[config.mk]
export PLATFORM = asap7
export DESIGN_NAME = axis_nco_sweep
export DESIGN_NICKNAME = d
export VERILOG_FILES = /design/src/rtl/axis_nco_sweep.sv
export SDC_FILE = /design/constraint.sdc
export NUM_CORES = 1
export LEC_CHECK = 0
export BUFFER_PORTS_ARGS = -buffer_cell BUFx2_ASAP7_75t_R
export CORE_UTILIZATION = 45
export CORNER = BC
export DETAILED_ROUTE_END_ITERATION = 8
export PLACE_DENSITY = 0.68
export RECOVER_POWER = 25
export SYNTH_ARGS = -nofsm -noshare
export SYNTH_HDL_FRONTEND = slang
export SYNTH_SLANG_ARGS = --single-unit
[constraint.sdc]
# times in ps, capacitances in fF
create_clock -name aclk -period 446 [get_ports aclk]
set_input_delay 22.3 -clock aclk [delete_from_list [all_inputs] [get_ports aclk]]
set_output_delay 22.3 -clock aclk [all_outputs]
set_load 10 [all_outputs]
[src/rtl/axis_nco_sweep.sv]
// Frequency sweep generator: streams NCO phase steps from start to stop
// with optional dwell gaps, single-shot or continuous.
module axis_nco_sweep #(
  parameter int STEP_WIDTH  = 32,
  parameter int DWELL_WIDTH = 16
) (
  input  logic                   aclk,
  input  logic                   arst_n,
  input  logic [STEP_WIDTH-1:0]  cfg_start_step,
  input  logic [STEP_WIDTH-1:0]  cfg_stop_step,
  input  logic [STEP_WIDTH-1:0]  cfg_delta,
  input  logic [DWELL_WIDTH-1:0] cfg_dwell,
  input  logic                   cfg_continuous,
  input  logic                   start,
  input  logic                   abort,
  output logic [STEP_WIDTH-1:0]  m_axis_data_tdata,
  output logic                   m_axis_data_tvalid,
  input  logic                   m_axis_data_tready,
  output logic                   busy,
  output logic                   done,
  output logic [15:0]            sweep_count
);

  typedef enum logic [1:0] {IDLE, EMIT, DWELL} state_t;

  state_t                 state;
  logic [STEP_WIDTH-1:0]  cur;
  logic [STEP_WIDTH-1:0]  start_q;
  logic [STEP_WIDTH-1:0]  stop_q;
  logic [STEP_WIDTH-1:0]  delta_q;
  logic [DWELL_WIDTH-1:0] dwell_q;
  logic [DWELL_WIDTH-1:0] dwell_cnt;
  logic                   cont_q;
  logic                   last_q;

  logic [STEP_WIDTH:0]    sum;
  logic [STEP_WIDTH-1:0]  nxt;
  logic                   hs;
  logic                   is_last;
  logic                   fin;

  // Extra bit catches the carry; carry or overshoot saturates to stop.
  assign sum     = {1'b0, cur} + {1'b0, delta_q};
  assign nxt     = (sum > {1'b0, stop_q}) ? stop_q : sum[STEP_WIDTH-1:0];
  assign hs      = m_axis_data_tvalid & m_axis_data_tready;
  assign is_last = (cur >= stop_q);

  assign fin = (state == EMIT && hs && is_last && dwell_q == '0)
            || (state == DWELL && dwell_cnt == 1 && last_q);

  assign m_axis_data_tdata = cur;

  always_ff @(posedge aclk or negedge arst_n) begin
    if (!arst_n) begin
      state              <= IDLE;
      cur                <= '0;
      start_q            <= '0;
      stop_q             <= '0;
      delta_q            <= '0;
      dwell_q            <= '0;
      dwell_cnt          <= '0;
      cont_q             <= 1'b0;
      last_q             <= 1'b0;
      m_axis_data_tvalid <= 1'b0;
      busy               <= 1'b0;
      done               <= 1'b0;
      sweep_count        <= '0;
    end else begin
      done <= 1'b0;
      if (abort) begin
        state              <= IDLE;
        m_axis_data_tvalid <= 1'b0;
        busy               <= 1'b0;
      end else if (fin) begin
        sweep_count <= sweep_count + 16'd1;
        last_q      <= 1'b0;
        if (cont_q) begin
          cur                <= start_q;
          state              <= EMIT;
          m_axis_data_tvalid <= 1'b1;
        end else begin
          done               <= 1'b1;
          state              <= IDLE;
          m_axis_data_tvalid <= 1'b0;
          busy               <= 1'b0;
        end
      end else begin
        unique case (state)
          IDLE: begin
            if (start) begin
              start_q            <= cfg_start_step;
              stop_q             <= cfg_stop_step;
              delta_q            <= cfg_delta;
              dwell_q            <= cfg_dwell;
              cont_q             <= cfg_continuous;
              cur                <= cfg_start_step;
              last_q             <= 1'b0;
              state              <= EMIT;
              m_axis_data_tvalid <= 1'b1;
              busy               <= 1'b1;
            end
          end
          EMIT: begin
            if (hs) begin
              last_q <= is_last;
              if (!is_last) cur <= nxt;
              if (dwell_q != '0) begin
                state              <= DWELL;
                dwell_cnt          <= dwell_q;
                m_axis_data_tvalid <= 1'b0;
              end
            end
          end
          DWELL: begin
            if (dwell_cnt == 1) begin
              state              <= EMIT;
              m_axis_data_tvalid <= 1'b1;
            end else begin
              dwell_cnt <= dwell_cnt - 1'b1;
            end
          end
          default: begin
            state              <= IDLE;
            m_axis_data_tvalid <= 1'b0;
            busy               <= 1'b0;
          end
        endcase
      end
    end
  end

endmodule

* Word level (Yosys, flattened, before mapping)
Index checks and enable logic that the tools add are counted.
** Cells by class
- $mul :: 0
- Divide/modulo/power cells :: 0
- Bitwise operators :: 3
- Order comparisons :: 2
- Equal/unequal tests :: 16
- Multiplexer cells :: 38
- $add $sub $neg :: 3
- Shift-type cells :: 0
- Reductions and logical operators :: 19
** Operators by type and width (number)
- 32-bit two-way mux :: 6
- 32-bit case mux with 2 select lines :: 1
- 16-bit two-way mux :: 3
- 32-bit by 32-bit adder with 33-bit output :: 1
- 33-bit by 32-bit greater-than comparator with 1-bit output :: 1
- 32-bit >= comparator :: 1
- 16-bit case mux with 2 select lines :: 1
- 1-bit two-way mux :: 17
- 16-bit by 1-bit adder with 16-bit output, second input constant :: 1
- 16-bit by 1-bit == test with 1-bit output, second input constant :: 1
- 16-bit logical NOT :: 1
- 16-bit nonzero test :: 1
- 16-bit by 1-bit subtractor with 16-bit output, second input constant :: 1
- 2-bit two-way mux :: 6
- 3-bit != test, second input constant :: 4
- 4-bit AND reduction :: 3
- 6-bit AND reduction :: 2
- 4-bit by 3-bit != test with 1-bit output, second input constant :: 2
- 4-bit != test, second input constant :: 2
- 2-bit != test, second input constant :: 3
- 2-bit case mux with 3 select lines :: 1
- 1-bit logical AND :: 5
- 1-bit case mux with 2 select lines :: 2
- 3-bit by 1-bit != test with 1-bit output, second input constant :: 1
- other kinds (13) :: 14
** Word-level totals
- ROM bits :: 0
- Memories :: 0
- Latch bits :: 0
- Word-level logic and storage cells :: 94
- Output and inout bits :: 51
- Register bits after elaboration :: 183
- Memory bits (writable) :: 0

* Depth between registers and ports, before layout
Gate-level depths: netlist (run 1).
- Depth after elaboration :: 7
- Gate-level depth with buffers :: 19
- Depth with buffers taken out :: 16

* Least setup slack after synthesis (run 1)
Ideal clock, no wire load.
- Path type :: flip-flop to flip-flop
- From :: register cur[1] (netlist: m_axis_data_tdata[1])
- To :: register cur[20] (netlist: m_axis_data_tdata[20])
- Path buffers :: 1
- Cell stages (with the launch flop) :: 18
- Data required time :: 440.1 ps
- Arrival :: 466.6 ps
- Library setup time :: 5.9 ps
- Path slack :: -26.5 ps
- Cells stage by stage :: DFFASRHQNx1 INVx1 FAx1 OAI21x1 AO211x2 AND3x2 AOI211x1 XNOR2x2 XOR2x2 OA211x2 AND5x1 AO221x1 AOI221x1 OA211x2 BUFx4f AND2x2 OR4x1 OA211x2
** On the way
- Longest elaborated chain between the ends :: 7
- Elaborated cells between the ends (all ways) :: 17
- Classes of those cells :: add/sub (1); order compare (2); eq/ne (4); mux (5); reduce/logical (5)
** RTL lines
- start: declaration :: line 27 : logic [STEP_WIDTH-1:0] cur;
- start signal: assignment :: line 78 : cur <= start_q;
- start signal: assignment :: line 96 : cur <= cfg_start_step;
- start signal: assignment :: line 106 : if (!is_last) cur <= nxt;
- 32-bit by 32-bit adder with 33-bit output :: line 43 : assign sum = {1'b0, cur} + {1'b0, delta_q};
- 33-bit by 32-bit greater-than comparator with 1-bit output :: line 44 : assign nxt = (sum > {1'b0, stop_q}) ? stop_q : sum[STEP_WIDTH-1:0];
- 32-bit two-way mux :: line 44
- 32-bit two-way mux :: line 106
- 32-bit two-way mux :: line 104 : if (hs) begin
- 32-bit case mux with 2 select lines :: line 88 : unique case (state)
- 32-bit two-way mux :: line 74 : end else if (fin) begin
Parallel ways exist; a longest one is shown, timed or not. The select of a mux whose other input is x is not followed.
A chain may end at the register's enable or synchronous reset.

* Worst setup path after layout (run 1)
- From :: register delta_q[24]
- To :: register cur[30] (netlist: m_axis_data_tdata[30])
** On the way
- Longest elaborated chain between the ends :: 7
** RTL lines
- start: declaration :: line 30 : logic [STEP_WIDTH-1:0] delta_q;
- start signal: assignment :: line 93 : delta_q <= cfg_delta;
- 32-bit by 32-bit adder with 33-bit output (*) :: line 43
- 33-bit by 32-bit greater-than comparator with 1-bit output :: line 44
- 32-bit two-way mux (*) :: line 44
- 32-bit two-way mux (*) :: line 106
- 32-bit two-way mux (*) :: line 104
- 32-bit case mux with 2 select lines (*) :: line 88
- 32-bit two-way mux (*) :: line 74
Every way passes the cells marked *; elsewhere a longest branch is shown, timed or not. The select of a mux whose other input is x is not followed.

==> impl_metrics.toml, run 1 <==
[power]
cellPowerDensity_mw_per_mm2 = 28400
power.leakage_nw = 151
ir_drop_v = 0.0126

[logic_synthesis]
synth_common_cells = "182 x DFFASRHQNx1, 161 x AO21x1, 127 x NOR2x1"
synth.most_common_cell = "DFFASRHQNx1"
yosysUniqueCellTypes = 52
synth_adder_area_share_pct = 1.91
synth.area.top_cells = "DFFASRHQNx1 33%, AO21x1 6.7%, NOR2x1 5.3%"
ys_seq_area_share_pct = 32.9
syn_inst = 1544
synth_warnings = 1
netlist.top_cell.by_area = "DFFASRHQNx1"
netlist_area_sq_um = 210
synth_compound_area_share_pct = 25.5
synthArstFlopShare_pct = 100
synth_ff_type = "DFFASRHQNx1"
synth-xor-area-share_pct = 9.42
avgSynthCellArea_sq_um = 0.136
yosys.area_share.simple_pct = 23.4
ys_ff_latch = 182
synth_top_area_share_pct = 32.9
synth_comb_area_leader = "compound AO/OA/AOI/OAI gates"

[finish]
antennaDiodeCount = 0
syn_to_final_growth_pct = 29.1
drive_above_1_share_pct = 46.4
nets = 2394
final_util_pct = 59.0

[sta]
min_period_ps = 443
fin_tns_setup_ps = 0
rsz0062_at_grt = "true"
min_period_over_period_pct = 99.4
max_freq_mhz = 2260
maxSlewViolCount = 38
hold_viol = 0
worst_pin_slew_ps = 345
setup_slack_ps = 2.62
finalClockSkew_ps = 14.4
slew_headroom_pct = -7.74
setup_viol = 0

[worst_setup_path]
cp_slowest_cell = "DFFASRHQNx1"
critPathMaxFanout = 11
worst-path-buf-inv = 1
cpLargestDelayFamily = "simple AND/OR/NAND/NOR gates"
cp_data_arrival_time_ps = 495
path_cells = "XNOR2x2 > OR4x1 > OR3x1 > OR2x2 > OA221x2 > XNOR2x2 > XOR2x2 > OA211x2 > AND4x1 > AND5x2 > OR4x2 > BUFx4f > NOR2x1 > OR4x1 > OA211x2"
slowest_delay_ps = 59
critPathKind = "flip-flop to flip-flop"
crit_required_ps = 498
endpoint_kind = "flip-flop"
startpoint_type = "flip-flop"

[floorplan]
rows = 79
initial_core_util_pct = 45.7
core_area_sq_um = 460
die_x_um = 23.6
die-area_sq_um = 557
die-height_um = 23.6
io_pins = 169

[drt]
first_pass_iters = 4
viasPerCell = 7.51
wl_m4_um = 624
drt_iter0_drc = 418
m3_length_um = 2890
ant_nets = 0
m2_length_um = 2100
drt-wirelength-per-cell_um = 2.39
drcViolationCount = 0
wl_um = 5840
num_vias = 18400

[cts]
cts_root_buffer = "BUFx8"
cts_max_level = 4
cts_tree = "built"
insertion_delay_ps = 70
path_clk_slew_ps = 12
numCtsBuffers = 17
cts_sinks = 182
cts_buffer_depth = 2

[grt]
grt_max_degree = 86
gr-total-overflow = 0
grt_usage_pct = 12.5
grt_pass1_vias = 16400
grt_first_pass_wirelength_um = 8790

[hold_path]
hold_path.class = "input pin to flip-flop"

[outcome]
violations = "max-slew violations"
outcome = "finished with violations"

[placement]
gp_congestion = 0.615
port_buffers = 168
detailedPlace.worstSlack_ps = -1.10
dpl.hpwl_um = 4210

[flow_run]
cap_violations = 0
## worst paths after layout
path	start	endpoint	cells past startpoint	slack, ps
max	delta_q[24]$_DFFE_PN0P_	m_axis_data_tdata[30]$_DFFE_PN0P_	15	3
min	cfg_start_step[19]	m_axis_data_tdata[19]$_DFFE_PN0P_	5	3
max reg2reg	delta_q[24]$_DFFE_PN0P_	m_axis_data_tdata[30]$_DFFE_PN0P_	15	3
min reg2reg	last_q$_DFFE_PN0P_	last_q$_DFFE_PN0P_	1	44
max in group asynchronous	arst_n	start_q[15]$_DFFE_PN0P_	4	267
min in group asynchronous	arst_n	start_q[0]$_DFFE_PN0P_	3	38
## metrics by stage
step / cells / hold WS [ps] / power (mW) / cell area, sq um
5_1_grt: 2446 / 0.0896 / 7.91 / 271
2_1_floorplan: 1725 / 5.40 / 5.81 / 218
4_1_cts: 2403 / 0.0601 / 7.51 / 267
3_3_place_gp: 2036 / 37.0 / 6.52 / 234
3_5_place_dp: 2036 / 37.2 / 6.55 / 234
6_report: 2446 / 3.11 / 7.70 / 271
## sequential cells by signal, summed over array words and instances (netlist names)
register and flops:
cont_q 1, done 1, start_q 32, sweep_count 16, dwell_q 16, last_q 1, delta_q 32, busy 1
m_axis_data_tdata 32, stop_q 32, dwell_cnt 16, state 2
## kinds of logic after synthesis
| kind of cell | after synthesis |
|---|---|
| flip-flops | 182 |
| adder cells (fa/ha/maj) | 30 |
| AND/OR/NAND/NOR | 538 |
| AO/OA/AOI/OAI | 442 |
| other | 1 |
| XOR/XNOR | 122 |
| buffers and inverters | 229 |
## worst register-to-register path, stage delays in order, from the launching register on
cell and delay, ps:
DFFASRHQNx1 59, XNOR2x2 32, OR4x1 29, OR3x1 28
OR2x2 19, OA221x2 23, XNOR2x2 24, XOR2x2 25
OA211x2 23, AND4x1 26, AND5x2 33, OR4x2 20
BUFx4f 21, NOR2x1 11, OR4x1 27, OA211x2 26
## repair_timing
| item | 4_1_cts | 5_1_grt |
|---|---|---|
| gates cloned | 0 | 1 |
| setup buffers | 4 | 30 |
| setup endpoints to repair | 20 | 29 |
| pin swaps | 1 | 19 |
| endpoints found under the hold margin | 166 | 12 |
| gates resized for setup | 1 | 5 |
| hold buffers | 331 | 12 |
## layout by cell type (no fill, tap or decap), types with 6 or more instances in the layout
| cell type | count |
|---|---|
| XNOR2x2 | 68 |
| OA22x2 | 6 |
| AO21x1 | 161 |
| NAND2x1 | 85 |
| AOI221x1 | 34 |
| BUFx3 | 124 |
| OA21x2 | 35 |
| AO221x1 | 24 |
| OR2x2 | 37 |
| OR3x1 | 66 |
| BUFx16f | 16 |
| TIEHIx1 | 182 |
| AND3x1 | 50 |
| AOI22x1 | 16 |
| AO22x1 | 19 |
| NOR2x1 | 127 |
| AOI211x1 | 13 |
| OR4x1 | 25 |
| OAI21x1 | 30 |
| AND4x1 | 38 |
| INVx1 | 113 |
| AO211x2 | 9 |
| BUFx2 | 513 |
| DFFASRHQNx1 | 182 |
| OA211x2 | 54 |
| AOI21x1 | 23 |
| AO32x1 | 6 |
| AND2x2 | 85 |
| XNOR2x1 | 10 |
| MAJx2 | 29 |
| XOR2x2 | 40 |
## cell type report
cell class | instances | area (sq um)
clock inverters | 11 | 2.25
inverters | 115 | 5.07
multi-input cells | 1133 | 127
clock buffers | 21 | 6.18
fillers | 2427 | 189
repair buffers | 644 | 49.4
tie cells | 182 | 7.96
well taps | 158 | 4.61
flip-flops and latches | 182 | 69.0
## power by group
group / switching (mW) / internal [mW] / total [mW]
Clock: 0.300 / 0.421 / 0.721
Sequential: 0.402 / 1.01 / 1.41
Combinational: 2.76 / 2.81 / 5.56
## metal layers
metal  share of wire, %  track usage (%)  up-vias
M1                    -                -     6691
M2                   36             29.1    10200
M3                   49             25.4     1339
M4                   11             3.27      171
M5                  3.9             3.62        2
M6                    0                0        2
M7                    0                0        -
Note: power is estimated with default switching activity, not from simulation.
==> run 2, diff against run 1 <==
Settings changed: BUFFER_PORTS_ARGS -buffer_cell BUFx2_ASAP7_75t_R to unset, CORE_UTILIZATION 45 to 50, DONT_BUFFER_PORTS set to 1, PLACE_DENSITY 0.68 to 0.7.
==> run 2 against run 1 <==
Net effect:
- the flow finishes with violations (max-capacitance violations, max-slew violations, negative setup slack)
- global-route usage rose by 1.3 points
- cell area is 0.38% lower
- hold slack improved by 0.90 ps
- via count rose by 1.6%
- cell count is 0.74% higher
- critical path depth is 2 higher
- combinational power up 3%
- sequential share of layout area up 0.098 points
- sequential power hardly changed
- critical endpoint is now m_axis_data_tdata[9]$_DFFE_PN0P_
==> impl_metrics.toml, run 2 (synthesized netlist as in run 1, its figures left out) <==
[worst_setup_path]
endpoint_kind = "flip-flop"
cp_data_arrival_time_ps = 500
cp_slowest_cell = "DFFASRHQNx1"
startpoint_type = "flip-flop"
cpMostUsedCell = "OA211x2"
critPathKind = "flip-flop to flip-flop"
worst-r2r-setup-slack_ps = -1
critPathMaxFanout = 19
slowest_delay_ps = 44
path_cells = "NOR2x1 > FAx1 > OAI21x1 > AO211x2 > AND3x4 > OA211x2 > OA211x2 > OR3x2 > XOR2x1 > OA211x2 > AND4x1 > AND5x2 > OR4x2 > BUFx12f > NOR2x1 > OR4x1 > OA211x2"
crit_required_ps = 499

[sta]
setup_viol = 3
finalClockSkew_ps = 5.11
max_freq_mhz = 2240
worst_pin_slew_ps = 635
slew_headroom_pct = -98.5
setup_slack_ps = -1.10
rsz0062_at_grt = "true"
min_period_over_period_pct = 100
hold_viol = 0
maxSlewViolCount = 161
min_period_ps = 447

[cts]
cts_max_level = 4
cts_tree = "built"
path_clk_slew_ps = 13
insertion_delay_ps = 70
cts_root_buffer = "BUFx4"
numCtsBuffers = 17
cts_buffer_depth = 2
cts_sinks = 182

[placement]
port_buffers = 0
gp_congestion = 0.633
dpl.hpwl_um = 4080
post-place-cells = 1880
place_area_sq_um = 224

[finish]
syn_to_final_growth_pct = 28.6
nets = 2422
antennaDiodeCount = 0
final_cell_mix = "536 x BUFx2, 182 x DFFASRHQNx1, 182 x TIEHIx1, 161 x AO21x1, 127 x NOR2x1"
final_common_cell = "BUFx2"
drive_above_1_share_pct = 46.8
final_area_sq_um = 270
instances_no_fill = 2464
fillers = 2033

[drt]
drt-wirelength-per-cell_um = 2.46
first_pass_iters = 4
wl_um = 6070
viasPerCell = 7.58
num_vias = 18700
drt_iter0_drc = 573
drcViolationCount = 0
ant_nets = 0

[grt]
grt_first_pass_wirelength_um = 8810
grt_usage_pct = 13.9
grt_max_degree = 161
gr-total-overflow = 0
grt_pass1_vias = 16200

[floorplan]
io_pins = 169
die-height_um = 22.5
core_area_sq_um = 413
rows = 75
die-area_sq_um = 506
initial_core_util_pct = 50.8
die_x_um = 22.5

[flow_run]
cap_violations = 1

[power]
cellPowerDensity_mw_per_mm2 = 28500
finalPower_mw = 7.70
power.leakage_nw = 150
ir_drop_v = 0.00937

[outcome]
violations = "max-capacitance violations, max-slew violations, negative setup slack"
outcome = "finished with violations"

[hold_path]
hold_path.class = "input pin to flip-flop"
run 2: cell types whose count changed in the layout (fill, tap and decap cells not counted), sizes merged:
cell     previous run  this run
BUF               665       697
CKINVDC             5         0
INV               121       120
run 2: worst paths after layout:
| check | startpoint | end | cells past startpoint |
|---|---|---|---|
| min in group asynchronous | arst_n | start_q[2]$_DFFE_PN0P_ | 4 |
| max reg2reg | m_axis_data_tdata[0]$_DFFE_PN0P_ | m_axis_data_tdata[9]$_DFFE_PN0P_ | 17 |
| max in group asynchronous | arst_n | stop_q[28]$_DFFE_PN0P_ | 4 |
| min | cfg_start_step[25] | m_axis_data_tdata[25]$_DFFE_PN0P_ | 5 |
| min reg2reg | last_q$_DFFE_PN0P_ | last_q$_DFFE_PN0P_ | 1 |
| max | m_axis_data_tdata[0]$_DFFE_PN0P_ | m_axis_data_tdata[9]$_DFFE_PN0P_ | 17 |
run 2: metrics by stage:
stage / TNS [ps] / worst slack [ps] / utilization [%] / hold WS [ps]
after floorplan: 0 / 0.0632 / - / 5.40
after global placement: 0 / 2.48 / 54.1 / 13.3
after detailed placement: -4.57 / -1.30 / 54.1 / 13.3
after CTS: 0 / 1.65 / 62.3 / -25.8
after global routing: -78.7 / -6.77 / 65.3 / -0.125
final: -1.69 / -1.10 / 65.3 / 4.02
run 2: what timing repair did:
item / in CTS / in global routing
setup endpoints to repair: 23 / 27
hold buffers: 386 / 147
cloned: 0 / 1
setup buffers: 4 / 15
hold endpoints to repair: 349 / 67
pin swaps: 2 / 9
run 2: where the power goes:
| part | total (mW) | switching (mW) | internal, mW |
|---|---|---|---|
| clock | 0.528 | 0.243 | 0.284 |
| combinational | 5.75 | 2.84 | 2.91 |
| sequential | 1.41 | 0.399 | 1.01 |
run 2: layout make-up:
cell class | instances | area [sq um] | share of cell area, %
tap | 150 | 4.37 | 1.62
timing repair buffer | 672 | 52.0 | 19.3
clock inverter | 5 | 0.467 | 0.173
tie | 182 | 7.96 | 2.95
sequential | 182 | 69.0 | 25.6
multi-input combinational | 1133 | 127 | 46.9
inverter | 115 | 5.06 | 1.87
clock buffer | 25 | 4.52 | 1.67
run 2: worst max-delay path, delay by kind of cell, from the launching register on:
family / cells / cell delay, ps
AOI/OAI and AO/OA: 6 / 142
xor gates and xnor gates: 1 / 18
adders and majority gates: 1 / 28
buffers and inverters: 1 / 19
DFF: 1 / 44
and+or+nand+nor: 8 / 167
run 2: per-layer routing:
| layer | up-vias | wire (um) | global-route usage [%] |
|---|---|---|---|
| M1 | 6750 | - | - |
| M2 | 10200 | 2040 | 31.8 |
| M3 | 1544 | 3030 | 28.3 |
| M4 | 200 | 781 | 3.89 |
| M5 | 4 | 228 | 3.80 |
| M6 | 0 | 1 | 0 |
| M7 | - | 0 | 0 |
